$ cat config.mk
export PLATFORM = ihp-sg13g2
export DESIGN_NAME = cpu24_sequencer
export DESIGN_NICKNAME = d
export VERILOG_FILES = /design/src/rtl/cpu24_pkg.sv /design/src/rtl/cpu24_decode.sv /design/src/rtl/cpu24_sequencer.sv
export SDC_FILE = /design/constraint.sdc
export NUM_CORES = 1
export LEC_CHECK = 0
export BUFFER_PORTS_ARGS = -buffer_cell sg13g2_buf_2
export CELL_PAD_IN_SITES_DETAIL_PLACEMENT = 0
export CELL_PAD_IN_SITES_GLOBAL_PLACEMENT = 1
export CORE_AREA = 22 22 141 144
export CTS_BUF_LIST = sg13g2_buf_4 sg13g2_buf_8 sg13g2_buf_16
export DETAILED_ROUTE_END_ITERATION = 8
export DIE_AREA = 0 0 163 166
export GPL_TIMING_DRIVEN = 0
export PLACE_DENSITY_LB_ADDON = 0.1
export SLEW_MARGIN = 20
export SYNTH_ARGS = -nofsm -noshare
export SYNTH_HDL_FRONTEND = slang
export SYNTH_HIERARCHICAL = 1
export SYNTH_SLANG_ARGS = --single-unit
$ cat constraint.sdc
create_clock -name Clock -period 1.45 [get_ports Clock]
set_input_delay 0.29 -clock Clock [delete_from_list [all_inputs] [get_ports Clock]]
set_output_delay 0.29 -clock Clock [all_outputs]
set_load 0.05 [all_outputs]
$ cat src/rtl/cpu24_pkg.sv
// cpu24_pkg: shared encodings, field positions and types for the cpu24 control sequencer
package cpu24_pkg;

   localparam int INSTR_W = 24;
   localparam int OP_HI   = 23;
   localparam int OP_LO   = 20;
   localparam int FN_HI   = 3;
   localparam int FN_LO   = 0;

   localparam logic [3:0] OP_ADDI = 4'b0001;
   localparam logic [3:0] OP_LS   = 4'b0010;
   localparam logic [3:0] OP_SS   = 4'b0011;
   localparam logic [3:0] OP_BEQ  = 4'b0100;
   localparam logic [3:0] OP_R    = 4'b0110;
   localparam logic [3:0] FN_CMP  = 4'b0101;

   localparam logic [1:0] ALU_ADD   = 2'b00;
   localparam logic [1:0] ALU_SUB   = 2'b01;
   localparam logic [1:0] ALU_FUNCT = 2'b10;
   localparam logic [1:0] ALU_CMP   = 2'b11;

   typedef enum logic [2:0] {
      ST_FETCH,
      ST_DECODE,
      ST_EXEC,
      ST_MEM,
      ST_WB,
      ST_TRAP
   } state_t;

   typedef enum logic [2:0] {
      CL_ADDI,
      CL_LS,
      CL_SS,
      CL_BEQ,
      CL_R,
      CL_CMP,
      CL_ILLEGAL
   } iclass_t;

endpackage

$ cat src/rtl/cpu24_decode.sv
// cpu24_decode: combinational opcode/funct classifier feeding the sequencer FSM
module cpu24_decode
   import cpu24_pkg::*;
(
   input  logic [3:0] opcode,
   input  logic [3:0] funct,
   output iclass_t    iclass
);

   // R-type splits into CMP (no writeback) and ordinary R on funct
   always_comb begin
      iclass = (opcode == OP_ADDI) ? CL_ADDI :
               (opcode == OP_LS)   ? CL_LS   :
               (opcode == OP_SS)   ? CL_SS   :
               (opcode == OP_BEQ)  ? CL_BEQ  :
               (opcode == OP_R)    ? ((funct == FN_CMP) ? CL_CMP : CL_R) :
                                     CL_ILLEGAL;
   end

endmodule

$ cat src/rtl/cpu24_sequencer.sv
// cpu24_sequencer: multicycle fetch/decode/exec/mem/wb control FSM with memory handshakes and traps
module cpu24_sequencer
   import cpu24_pkg::*;
#(
   parameter int TIMEOUT = 16,
   parameter int CNT_W   = 16
) (
   input  logic               Clock,
   input  logic               Reset_n,
   input  logic [INSTR_W-1:0] Instr,
   input  logic               IMemAck,
   input  logic               DMemAck,
   input  logic               Zero,
   output logic               IMemReq,
   output logic               DMemReq,
   output logic               MemRead,
   output logic               MemWrite,
   output logic [INSTR_W-1:0] IR,
   output logic               IRWrite,
   output logic               PCWrite,
   output logic               PCSrc,
   output logic               RegWrite,
   output logic               RegDst,
   output logic               MemToReg,
   output logic               AluSrc,
   output logic [1:0]         AluOp,
   output logic               Halted,
   output logic               BusErr,
   output logic               Illegal,
   output logic [CNT_W-1:0]   Retired
);

   localparam int WAIT_W = $clog2(TIMEOUT + 1);

   state_t            state;
   state_t            next;
   iclass_t           iclass;
   logic [WAIT_W-1:0] wait_cnt;
   logic              timed_out;
   logic              set_illegal;
   logic              set_buserr;
   logic              retire;

   cpu24_decode u_decode (
      .opcode (IR[OP_HI:OP_LO]),
      .funct  (IR[FN_HI:FN_LO]),
      .iclass (iclass)
   );

   assign timed_out = (wait_cnt == WAIT_W'(TIMEOUT - 1));
   assign retire    = (next == ST_FETCH) && (state == ST_EXEC || state == ST_MEM || state == ST_WB);
   assign Halted    = (state == ST_TRAP);

   // state, IR, ack-wait counter, sticky trap flags and retire counter
   always_ff @(posedge Clock or negedge Reset_n) begin
      if (!Reset_n) begin
         state    <= ST_FETCH;
         IR       <= '0;
         wait_cnt <= '0;
         BusErr   <= 1'b0;
         Illegal  <= 1'b0;
         Retired  <= '0;
      end else begin
         state    <= next;
         if (IRWrite) IR <= Instr;
         wait_cnt <= (next == state && (state == ST_FETCH || state == ST_MEM)) ? wait_cnt + 1'b1 : '0;
         if (set_buserr) BusErr <= 1'b1;
         if (set_illegal) Illegal <= 1'b1;
         if (retire) Retired <= Retired + CNT_W'(1);
      end
   end

   // next state and Mealy datapath controls; an ack on the timeout cycle wins over the trap
   always_comb begin
      next        = state;
      IMemReq     = 1'b0;
      DMemReq     = 1'b0;
      MemRead     = 1'b0;
      MemWrite    = 1'b0;
      IRWrite     = 1'b0;
      PCWrite     = 1'b0;
      PCSrc       = 1'b0;
      RegWrite    = 1'b0;
      RegDst      = 1'b0;
      MemToReg    = 1'b0;
      AluSrc      = 1'b0;
      AluOp       = ALU_ADD;
      set_illegal = 1'b0;
      set_buserr  = 1'b0;
      case (state)
         ST_FETCH: begin
            IMemReq = 1'b1;
            if (IMemAck) begin
               IRWrite = 1'b1;
               PCWrite = 1'b1;
               next    = ST_DECODE;
            end else if (timed_out) begin
               set_buserr = 1'b1;
               next       = ST_TRAP;
            end
         end
         ST_DECODE: begin
            set_illegal = (iclass == CL_ILLEGAL);
            next        = (iclass == CL_ILLEGAL) ? ST_TRAP : ST_EXEC;
         end
         ST_EXEC: begin
            case (iclass)
               CL_ADDI: begin
                  AluSrc = 1'b1;
                  next   = ST_WB;
               end
               CL_LS, CL_SS: begin
                  AluSrc = 1'b1;
                  next   = ST_MEM;
               end
               CL_BEQ: begin
                  AluOp   = ALU_SUB;
                  PCSrc   = 1'b1;
                  PCWrite = Zero;
                  next    = ST_FETCH;
               end
               CL_R: begin
                  AluOp = ALU_FUNCT;
                  next  = ST_WB;
               end
               CL_CMP: begin
                  AluOp = ALU_CMP;
                  next  = ST_FETCH;
               end
               default: next = ST_TRAP;
            endcase
         end
         ST_MEM: begin
            DMemReq  = 1'b1;
            MemRead  = (iclass == CL_LS);
            MemWrite = (iclass == CL_SS);
            if (DMemAck) begin
               next = (iclass == CL_LS) ? ST_WB : ST_FETCH;
            end else if (timed_out) begin
               set_buserr = 1'b1;
               next       = ST_TRAP;
            end
         end
         ST_WB: begin
            RegWrite = 1'b1;
            RegDst   = (iclass == CL_R);
            MemToReg = (iclass == CL_LS);
            next     = ST_FETCH;
         end
         default: next = ST_TRAP;
      endcase
   end

endmodule
==> results list, run 1 <==
- The number of global-route vias before repair is 2456.
- Vias/cell: 5.431
- The first detailed-routing pass took 4 iterations.
- The initial antenna violation count came to 0.
- Cells fill 47.10% of the core in the end.
- By area the synthesized netlist is led by sg13g2_dfrbpq_1 51%, sg13g2_mux2_1 9.4%, sg13g2_nor4_2 5.9%, sg13g2_xor2_1 4.8%, sg13g2_nand2_1 2.4%.
* Last weighted congestion value of the routability-driven placer: 0.5174
- Placed wire-length estimate: 8.369 mm
- In the finished design, the share of the clock period the worst path needs comes to 122.1%.
- Compared with the post-synthesis result, the final layout area differs by 39.91%.
- Die area: 0.02706 mm²
- Worst setup SP type: flop
* Maximum fanout count along the critical path: 8
* Post-synthesis average cell area: 20.37 µm²
* H-tree level count: 3
* Number of clock buffers inserted by TritonCTS: 9
- For the worst setup path, the data required time is 1.56 ns.
- Final setup slack of the worst path: -0.3205 ns
* Total congestion overflow after global routing: 0
* Slowest cell delay on critical path: 0.19 ns
- GR Metal4 Demand/Resource: 0%
- The tightest min-delay check is of the in2reg type.
* Global-route track usage on Metal2: 13.82%
- In this run the tightest slew margin relative to its limit is 90.52%.
- Cell family contributing the most delay on the critical path: simple AND/OR/NAND/NOR gates
- Routed len/inst: 27.03 µm
- GR peak layer: Metal2
- The count of nets left with antenna violations once routing finished came out at 0.
* Top-Level Pins: 85
- Across the routed clock network, the largest skew measured is 0.006871 ns.
- Via total after detailed routing: 2178
* Standby leakage power: 0.5144 µW
* Initial core utilization: 33.67%
- Crit Path Class: reg2reg
- In this run the core area contains 32 standard-cell rows.
- Counting cells, the worst reg-to-reg path comes to 14.
- Cell internal power was estimated by the tool at 2105 µW.
- WHS Path Cells: 2
- The final max-slew violation count is 0.
* Proportion of synthesized chip area in sequential cells: 50.73%
- Count of max-cap constraint violations: 0
* Buffer cell driving the clock tree root: sg13g2_buf_4
- The hold violation count in the final report was 0.
* Setup slack on the worst flop-to-flop path: -0.32 ns
- Dominant register cell in the synthesized netlist: sg13g2_dfrbpq_1
* GRT Resource Usage Total: 5.532%
- Metal3 Resource Use GR: 8.830%
- For this run, the top clock speed supported by timing is 0.5648 GHz.
* Netlist area before placement: 0.004828 mm²
- Entering global routing, the biggest net connects 9 pins.
- The number of buffers and inverters on the critical path is 5.
* Total number of nets in the final design: 426
- The core region is 0.01434 mm².
- In this run, the combinational gates consume 2.1% of the power.
- Registers are responsible for 74.9% of the overall power.
- Share of the synthesized area in the top cell type: 50.73%
- Critical Path Sink Type: flop
* Min cycle time layout: 1.770 ns
- The floorplan step set the die height to 166 µm.
* Insertion delay of the later-clocked pin in the worst-skew pair: 0.23 ns
- Worst min-delay path endpoint: IR[0]
* Crit path cell chain: nor2b_2 > a21oi_2 > nor4_2 > buf_4 > nand2b_2 > buf_1 > a22oi_1 > nand2b_1 > nand4_1 > buf_4 > buf_8 > buf_16 > nor4_2 > xor2_1
* Slowest cell on the critical path: sg13g2_dfrbpq_2
- Worst endpoint data arrival time: 1.88 ns
- Synthesis warning total: 4
* CTS tree: built
- Setup repair after global routing missed its margin: yes
- Leading area contributor after synthesis: sg13g2_dfrbpq_1
* Reg2reg end: Retired[15]
- Min-Delay Startpoint: Instr[0]
- The count of buffers added on input and output ports is 84.
- After synthesis, the most frequently instantiated cells are 50 x sg13g2_dfrbpq_1, 25 x sg13g2_mux2_1, 16 x sg13g2_nand2_1, 16 x sg13g2_xor2_1.
* Cts-stage hold buffer count: 0
- Clock transition at path regs: 0.05 ns
- Status: finished with violations
- For this design the total switching power over the nets is 349.7 µW.
- Across the placement rows, the number of tap cells is 0.
- Clock Path Buffers: 2
- 0 antenna diodes ended up in the layout.
* Share of cells above drive strength 1: 44.39%
- Synthesis produced a netlist with a net count of 266.
* Number of sinks handled by clock tree synthesis: 50
- In the final layout, the multi-input gates occupy 0.002163 mm².
- For this design the ratio of total power to cell area is 363.4 mW/mm².
- The synthesized netlist contains 35 unique library cells.
* Switching part of the total power: 14.25%
- DRT Wirelength: 10.84 mm
* Total of endpoints with negative setup slack in the final report: 31
* Clock power share: 23.0%
- Violation count after the first detailed-routing iteration: 89
- Synthesized netlist cell count: 237
* Wire length of the first global-routing pass: 16.64 mm
- Register cell area after layout: 0.002459 mm²
- Number of synthesized register bits: 50
- The floorplan step set the die width to 163 µm.
- Counting the fill cells in the layout gives 871.
- IR analysis of the VDD net gives a maximum drop of 5754 µV.
* Failing checks: negative setup slack
- At the pin with the least slew margin, the transition time is 0.2377 ns.
* Most numerous cell in the Yosys netlist: sg13g2_dfrbpq_1
* Number of remaining DRC errors: 0
* Post-placement setup slack: -0.7527 ns
* Worst R2R Start: IR[0]
- The max-fanout violation count came to 0.
area by class of cell:
cell class	instances	area share [%]
plain buffers	12	3.358
clock buffers	9	1.934
clock inverters	6	0.4835
inverters	10	0.9938
multi-input cells	164	32.02
flip-flops and latches	50	36.40
repair buffers	150	24.82
power groups by stage:
stage	sequential [µW]	clock [µW]	combinational (µW)
after floorplan	1870	0	1.43
after global placement	1870	0	44.7
after detailed placement	1870	0	52.3
after CTS	1840	587	52.8
after global routing	1830	645	57.0
final	1840	565	51.0
registers in the layout, summed over array words and instances, names as in the netlist:
register / flops
Retired: 16
state: 3
BusErr: 1
IR: 24
wait_cnt: 5
Illegal: 1
stage by stage:
| step | TNS (ns) | instance area [µm²] | total power (µW) | instances | hold slack (ns) |
|---|---|---|---|---|---|
| 2_1_floorplan | -8.039 | 4861 | 1870 | 237 | 0.2817 |
| 3_3_place_gp | -6.487 | 5623 | 1912 | 321 | 0.2706 |
| 3_5_place_dp | -14.64 | 5775 | 1919 | 342 | 0.2735 |
| 4_1_cts | -7.598 | 6628 | 2478 | 394 | 0.2302 |
| 5_1_grt | -11.93 | 6755 | 2537 | 401 | 0.2047 |
| 6_report | -7.124 | 6755 | 2455 | 401 | 0.2436 |
logic make-up after synthesis:
logic type | count (synthesis) | synth area share [%]
simple gates | 99 | 22.66
flops | 50 | 50.73
mux | 25 | 9.395
buf+inv | 23 | 6.765
xor+xnor | 21 | 6.314
compound gates | 19 | 4.132
worst reg2reg max path: cells and delay by family (launching register included):
family	cells	stage delay, ns
flip-flops	1	0.19
XOR/XNOR	1	0.12
AND/OR/NAND/NOR	6	0.70
AO/OA/AOI/OAI	2	0.13
buffers and inverters	5	0.51
layer usage:
metal / vias to the layer above / routed length (µm)
Metal5: - / 0
Metal4: 0 / 76
Metal3: 17 / 4695
Metal2: 978 / 6066
Metal1: 1183 / -
placed cells by master, fill, tap and decap left out, drive strengths merged, types with 8 or more instances in the layout:
cell type	instances
buf	170
dfrbpq	50
mux2	25
nor4	18
nand2	18
xor2	16
inv	16
nor2	15
nand3	8
repair_timing:
action / CTS / global route
cloned: 0 / 0
setup endpoints to repair: 50 / 48
setup buffers: 44 / 7
resized for setup: 68 / 15
pin swaps: 41 / 16
worst max path at each step:
| stage | startpoint | cells after the start | end | slack, ns |
|---|---|---|---|---|
| 2_1_floorplan | IR[0] | 12 | Retired[3] | -0.45 |
| 3_3_place_gp | IR[21] | 11 | Retired[15] | -0.39 |
| 3_5_place_dp | IR[0] | 13 | Retired[15] | -0.75 |
| 4_1_cts | IR[0] | 9 | PCWrite | -0.34 |
| 5_1_grt | IR[0] | 14 | Retired[15] | -0.48 |
| 6_report | IR[0] | 14 | Retired[15] | -0.32 |
(Power assumes the default switching activity.)
==> inputs of run 2 (changes only) <==
--- a/config.mk
+++ b/config.mk
@@ -8,10 +8,10 @@
 export BUFFER_PORTS_ARGS = -buffer_cell sg13g2_buf_2
 export CELL_PAD_IN_SITES_DETAIL_PLACEMENT = 0
 export CELL_PAD_IN_SITES_GLOBAL_PLACEMENT = 1
-export CORE_AREA = 22 22 141 144
+export CORE_AREA = 30 30 149 152
 export CTS_BUF_LIST = sg13g2_buf_4 sg13g2_buf_8 sg13g2_buf_16
 export DETAILED_ROUTE_END_ITERATION = 8
-export DIE_AREA = 0 0 163 166
+export DIE_AREA = 0 0 179 182
 export GPL_TIMING_DRIVEN = 0
 export PLACE_DENSITY_LB_ADDON = 0.1
 export SLEW_MARGIN = 20
==> constraint.sdc (replaced) <==
create_clock -name Clock -period 2 [get_ports Clock]
set_input_delay 0.4 -clock Clock [delete_from_list [all_inputs] [get_ports Clock]]
set_output_delay 0.4 -clock Clock [all_outputs]
set_load 0.05 [all_outputs]
==> run 2 against run 1 <==
  * The flow now finishes without violations
  * Clock skew hardly changed
  * Critical path type unchanged
  * Wire length is 5.3% higher
  * Worst setup slack better by 0.45 ns
  * Via count is 2.7% lower
  * Maximum frequency is 5.6% lower
  * Combinational power is 30% lower
  * Die area is 20% higher
  * Global-route usage is 0.66 points lower
  * Flip-flop and latch count stayed put
  * Critical path depth is 2 higher
  * Register-to-register slack better by 0.45 ns
  * Sequential power is 28% lower
==> results list, run 2 (same netlist as run 1, synthesis figures left out) <==
* Clock Path Buffers: 2
- After legalization and detailed placement, the total HPWL measured 9.055 mm.
- Max-fanout violation count: 0
* Number of placement rows: 32
- Die area: 0.03258 mm²
- Number of clock buffers inserted by TritonCTS: 9
* Detailed-routing iteration count for the pre-antenna-repair pass: 4
* Tapcells inserted: 0
- Port Buffer Count: 84
- At the end of routability-driven placement, the weighted congestion stood at 0.5224.
- Endpoint required time on the critical path: 2.11 ns
- Max-slew violations: 0
- Across every metal layer, demand over resource in global routing totals 4.873%.
* Worst endpoint data arrival time: 1.99 ns
* Top achievable clock speed: 0.5334 GHz
- The critical path is of the reg2reg type.
- Die W: 179 µm
- Routed len/inst: 30.77 µm
- For this block, the via count after detailed routing is 2120.
- In the final layout, the registers with the most flip-flops are IR (24), Retired (16), wait_cnt (5).
* Buffer cell driving the clock tree root: sg13g2_buf_4
* Reg with most FFs: IR
* Initial core utilization: 33.67%
* Total of endpoints with negative setup slack in the final report: 0
- Final hold violation count: 0
- For this run, design rule violations remaining after detail routing come to 0.
* Initial antenna violation count: 0
- Insertion delay of the later-clocked pin in the worst-skew pair: 0.24 ns
- Min cycle time layout: 1.875 ns
- Across the VDD grid, the largest voltage drop is 3035 µV.
* Count of placed standard cells in the final layout, fillers left out: 371
- Entering global routing, the biggest net connects 9 pins.
- The tool flagged a number of max-cap violations equal to 0.
* Maximum fanout count along the critical path: 8
- Overall power consumption after layout is estimated at 1780 µW.
* Most common cell after layout, fill and taps aside: sg13g2_buf_2
- CTS tree: built
- Wire length of the first global-routing pass: 17.34 mm
* Vias in the first global route: 2373
- Die height: 182 µm
- Total congestion overflow after global routing: 0
- On the final layout, the worst clock skew is 0.006840 ns.
- STA classifies the critical path startpoint as a flop.
- The tightest hold path in the finished design has a slack of 0.2819 ns.
* Total number of nets in the final design: 396
* Top library cells by usage in the layout, fill and taps aside: 86 x sg13g2_buf_2, 45 x sg13g2_dfrbpq_1, 31 x sg13g2_buf_1
- The worst path uses 93.75% of the clock period.
* # diodes: 0
* Top-Level Pins: 85
- The routed design has 11.41 mm of wire.
* Clock transition at path regs: 0.05 ns
* Share of cells above drive strength 1: 39.35%
- Number of sinks handled by clock tree synthesis: 50
- Vias/cell: 5.714
* Standby leakage power: 0.5480 µW
- H-tree level count: 3
* Number of nets with antenna violations after detailed routing: 0
* Area inside the core boundary: 0.01434 mm²
- After detailed placement, the design holds a cell count of 341.
- Violation count after the first detailed-routing iteration: 73
- Path type of the worst min-delay path: reg2reg
* Critical Path Sink Type: flop
- Headroom to the max-slew limit came out at 89.08%.
* Cts-stage hold buffer count: 0
- Setup repair after global routing missed its margin: no
- Slew of the pin with the lowest slew margin: 0.2737 ns
- Area overhead of the layout relative to synthesis: 25.67%
- Flip-flop count of the largest register, all copies and words added: 24
- In this run the power density over the cells is 293.4 mW/mm².
* Status: complete, no violations
## run 2: changes by cell type in the layout (fill, tap and decap cells not counted), sizes merged
cell  previous run  this run
buf            170       140
## run 2: metrics by stage
step / setup TNS [ns] / utilization, % / setup WS, ns / instance area, µm²
floorplan: 0 / - / 0.01770 / 4850
global placement: 0 / 39.13 / 0.1684 / 5612
detailed placement: -1.833 / 40.14 / -0.1753 / 5757
CTS: 0 / 41.42 / 0.009155 / 5940
global route: 0 / 42.31 / 0.008551 / 6067
finish: 0 / 42.31 / 0.1251 / 6067
## run 2: where the power goes
group	switching, µW	internal (µW)
clock	235	175
combinational	18.9	16.9
sequential	0	1330
total	254	1530
## run 2: worst max-delay path, cell delays in order, from the launching register on
cell and delay (ns):
sg13g2_dfrbpq_2 0.21, sg13g2_nor2_1 0.08, sg13g2_xnor2_1 0.07, sg13g2_nand2b_1 0.08, sg13g2_buf_8 0.10, sg13g2_nand2b_2 0.12, sg13g2_buf_1 0.08, sg13g2_buf_1 0.06
sg13g2_buf_1 0.07, sg13g2_nor2_1 0.03, sg13g2_a22oi_1 0.11, sg13g2_nand4_1 0.15, sg13g2_buf_4 0.12, sg13g2_buf_8 0.07, sg13g2_buf_4 0.10, sg13g2_nor4_2 0.15
sg13g2_xor2_1 0.14
## run 2: repair_timing
| item | CTS | global route |
|---|---|---|
| gates cloned | 0 | 0 |
| setup buffers | 7 | 9 |
| pin swaps | 3 | 10 |
| setup endpoints to repair | 15 | 21 |
| gates resized for setup | 6 | 10 |
## run 2: final timing paths
check                       startpoint  slack [ns]  cells past startpoint     endpoint
max                             IR[21]        0.13                     16  Retired[14]
min                        Retired[15]        0.28                      1  Retired[15]
max reg2reg                     IR[21]        0.13                     16  Retired[14]
min reg2reg                Retired[15]        0.28                      1  Retired[15]
max in group asynchronous      Reset_n        0.87                      4        IR[8]
min in group asynchronous      Reset_n        0.46                      2   Retired[4]
## run 2: final cells by class
cell class,instances,area (µm²)
Buffer,12,226.8
Clock buffer,9,130.6
Clock inverter,6,32.66
Fill cell,893,8274
Inverter,10,54.43
Multi-Input combinational cell,164,2092
Sequential cell,50,2459
Timing Repair Buffer,120,1072
## run 2: routing by layer
layer / wire [µm] / global-route usage [%]
Metal5: 0 / 0
Metal4: 149 / 0
Metal3: 4891 / 7.380
Metal2: 6372 / 12.62
==> inputs of run 3 (changes only) <==
==> constraint.sdc (replaced) <==
create_clock -name Clock -period 2 [get_ports Clock]
set_input_delay 0 -clock Clock [delete_from_list [all_inputs] [get_ports Clock]]
set_output_delay 0 -clock Clock [all_outputs]
set_load 0.05 [all_outputs]
==> run 3 against run 2 <==
  * First-iteration DRC count is 9.6% lower
  * Maximum frequency is 2.2% higher
  * Critical path type unchanged
  * Critical endpoint is now Retired[13]
  * Final cell count is 4.0% higher
  * Worst setup slack better by 0.040 ns
  * Largest cell class unchanged
==> results list, run 3 (same netlist as run 1, synthesis figures left out) <==
- The flow ran to the end, and the final reports show no timing, DRC or antenna violations.
* Clock transition at path regs: 0.05 ns
- Among the stages of the critical path, the cell type that occurs most often is sg13g2_buf_4.
* Clock Path Buffers: 2
- The largest registers in the layout are IR (24), Retired (16), wait_cnt (5).
- In this run the cell area measured after placement is 0.005750 mm².
- Maximum VDD drop: 2440 µV
- Subtracting the final worst setup slack from the clock period gives 1.835 ns.
- The kind of cell with the highest combined delay along the critical path is buffers and inverters.
* Reg with most FFs: IR
- TritonCTS built the clock tree.
- The floorplan step set the die height to 182 µm.
* Final sum of negative setup slack: 0 ns
* Tapcells inserted: 0
- Path type of the worst min-delay path: in2reg
- The top cell types in the final layout, fill and taps aside, are 87 x sg13g2_buf_2, 46 x sg13g2_dfrbpq_1, 25 x sg13g2_mux2_1.
* Initial antenna violation count: 0
* Placed wire-length estimate: 8.894 mm
- The post-route netlist has 37.05% of its cells at a drive strength greater than 1.
- At the worst endpoint, the required time is 2.10 ns.
* Die W: 179 µm
* Count of placed standard cells in the final layout, fillers left out: 386
- Final hold violation count: 0
* Design area: 0.006361 mm²
- Worst endpoint data arrival time: 1.94 ns
- CTS placed an instance of sg13g2_buf_4 at the clock tree root.
- The region available for standard cell placement spans 0.01434 mm².
* Total of endpoints with negative setup slack in the final report: 0
* Count of max-cap constraint violations: 0
* Slew of the pin with the lowest slew margin: 0.3017 ns
* Worst setup SP type: flop
- Violation count after the first detailed-routing iteration: 66
- Initial core utilization: 33.67%
- Number of nets with antenna violations after detailed routing: 0
- For this run, the post-layout net count is 411.
* Die area: 0.03258 mm²
* Maximum number of pins on one net before global-route repair: 9
- Area overhead of the layout relative to synthesis: 31.76%
- Max-fanout violation count: 0
* GRT Resource Usage Total: 4.741%
- Slowest cell on the critical path: sg13g2_dfrbpq_2
* Total congestion overflow after global routing: 0
* Setup repair after global routing missed its margin: no
- Detailed-routing iteration count for the pre-antenna-repair pass: 4
- The clock arrives with 0.004071 ns of skew.
- Maximum fanout count along the critical path: 8
- Final period utilization: 91.73%
- The H-tree was split into 3 levels.
- Standby leakage power: 0.5389 µW
* DRT Wirelength: 11.22 mm
- Placed cell count: 341
- Row generation in the floorplan step produced 32 rows.
- The worst setup path is of the reg2reg kind.
- After detailed routing, the average wire length per cell comes to 29.08 µm.
- Based on the critical path, the design can be clocked at up to 0.5451 GHz.
- Leaving out fill and tap cells, the most frequent cell in the layout is sg13g2_buf_2.
- After layout, the worst setup slack is 0.1654 ns.
- Slowest cell delay on critical path: 0.20 ns
- # diodes: 0
- Number of sinks handled by clock tree synthesis: 50
- Post-placement setup slack: -0.2515 ns
- Buffer and inverter count on the worst path: 5
- The routed layout has 2132 vias.
- Critical Path Sink Type: flop
- Using the TritonRoute via totals, the vias-per-cell ratio works out to 5.523.
- In this run, CTS created clock tree buffers numbering 9.
* Wire length of the first global-routing pass: 17.03 mm
- Traced cell by cell, the critical path runs through nor2b_2 > a21oi_2 > nor4_2 > buf_4 > nand2b_2 > buf_4 > nor3_2 > a21oi_1 > o21ai_1 > buf_8 > buf_16 > buf_4 > nor4_2 > xor2_1.
- The register with the most flip-flops in the layout has 24 of them.
- Insertion delay of the later-clocked pin in the worst-skew pair: 0.23 ns
- Power consumption: 1793 µW
- Max-slew violations: 0
- In this run the power density over the cells is 281.9 mW/mm².
- Top-Level Pins: 85
- Port Buffer Count: 84
- Number of remaining DRC errors: 0
* Normalized max-slew margin: 87.97%
* Vias in the first global route: 2333
- The congestion estimate from routability-driven global placement came to 0.5260.
run 3: cell types whose count changed in the layout (fill, tap and decap cells not counted), sizes merged:
cell         previous run  this run
dlygate4sd3             0        24
buf                   140       131
run 3: worst min-delay path, stage by stage:
cell and delay, ns:
sg13g2_buf_2 0.07, sg13g2_nor3_1 0.05, sg13g2_o21ai_1 0.10, sg13g2_nand2b_1 0.06
run 3: per-stage QoR:
stage | util, % | hold slack [ns]
floorplan | - | 0.09701
global placement | 39.08 | 0.1927
detailed placement | 40.09 | 0.1930
CTS | 44.38 | 0.08053
global route | 44.36 | 0.1066
finish | 44.36 | 0.08308
run 3: worst paths after layout:
path,start,end,slack (ns),cells past startpoint
worst min register to register,Illegal,Illegal,0.29,2
worst min-delay path,IMemAck,BusErr,0.08,4
min in group asynchronous,Reset_n,Retired[12],0.12,2
worst max-delay path,IR[2],Retired[13],0.17,14
worst max register to register,IR[2],Retired[13],0.17,14
max in group asynchronous,Reset_n,IR[19],1.28,4
run 3: power by group:
part | switching, µW | internal [µW]
sequential | 0 | 1330
clock | 219 | 175
combinational | 22.9 | 42.0
total | 242 | 1550
run 3: timing repair:
action | 4_1_cts | 5_1_grt
setup buffers | 5 | 2
hold buffers | 24 | 0
pin swaps | 3 | 4
hold endpoints to repair | 24 | 0
resized for setup | 7 | 7
setup endpoints to repair | 12 | 15
run 3: final cells by class:
cell class	count	area [µm²]
fillers	862	7980
flip-flops and latches	50	2457
multi-input cells	164	2068
repair buffers	135	1392
plain buffers	12	226.8
clock buffers	9	130.6
inverters	10	54.43
clock inverters	6	32.66
run 3: layer usage:
layer   vias to the layer above  track usage (%)  routed length (µm)
Metal1                     1157                -                   -
Metal2                      957            12.07                6333
Metal3                       18            7.348                4832
Metal4                        0                0                  57
Metal5                        -                0                   0
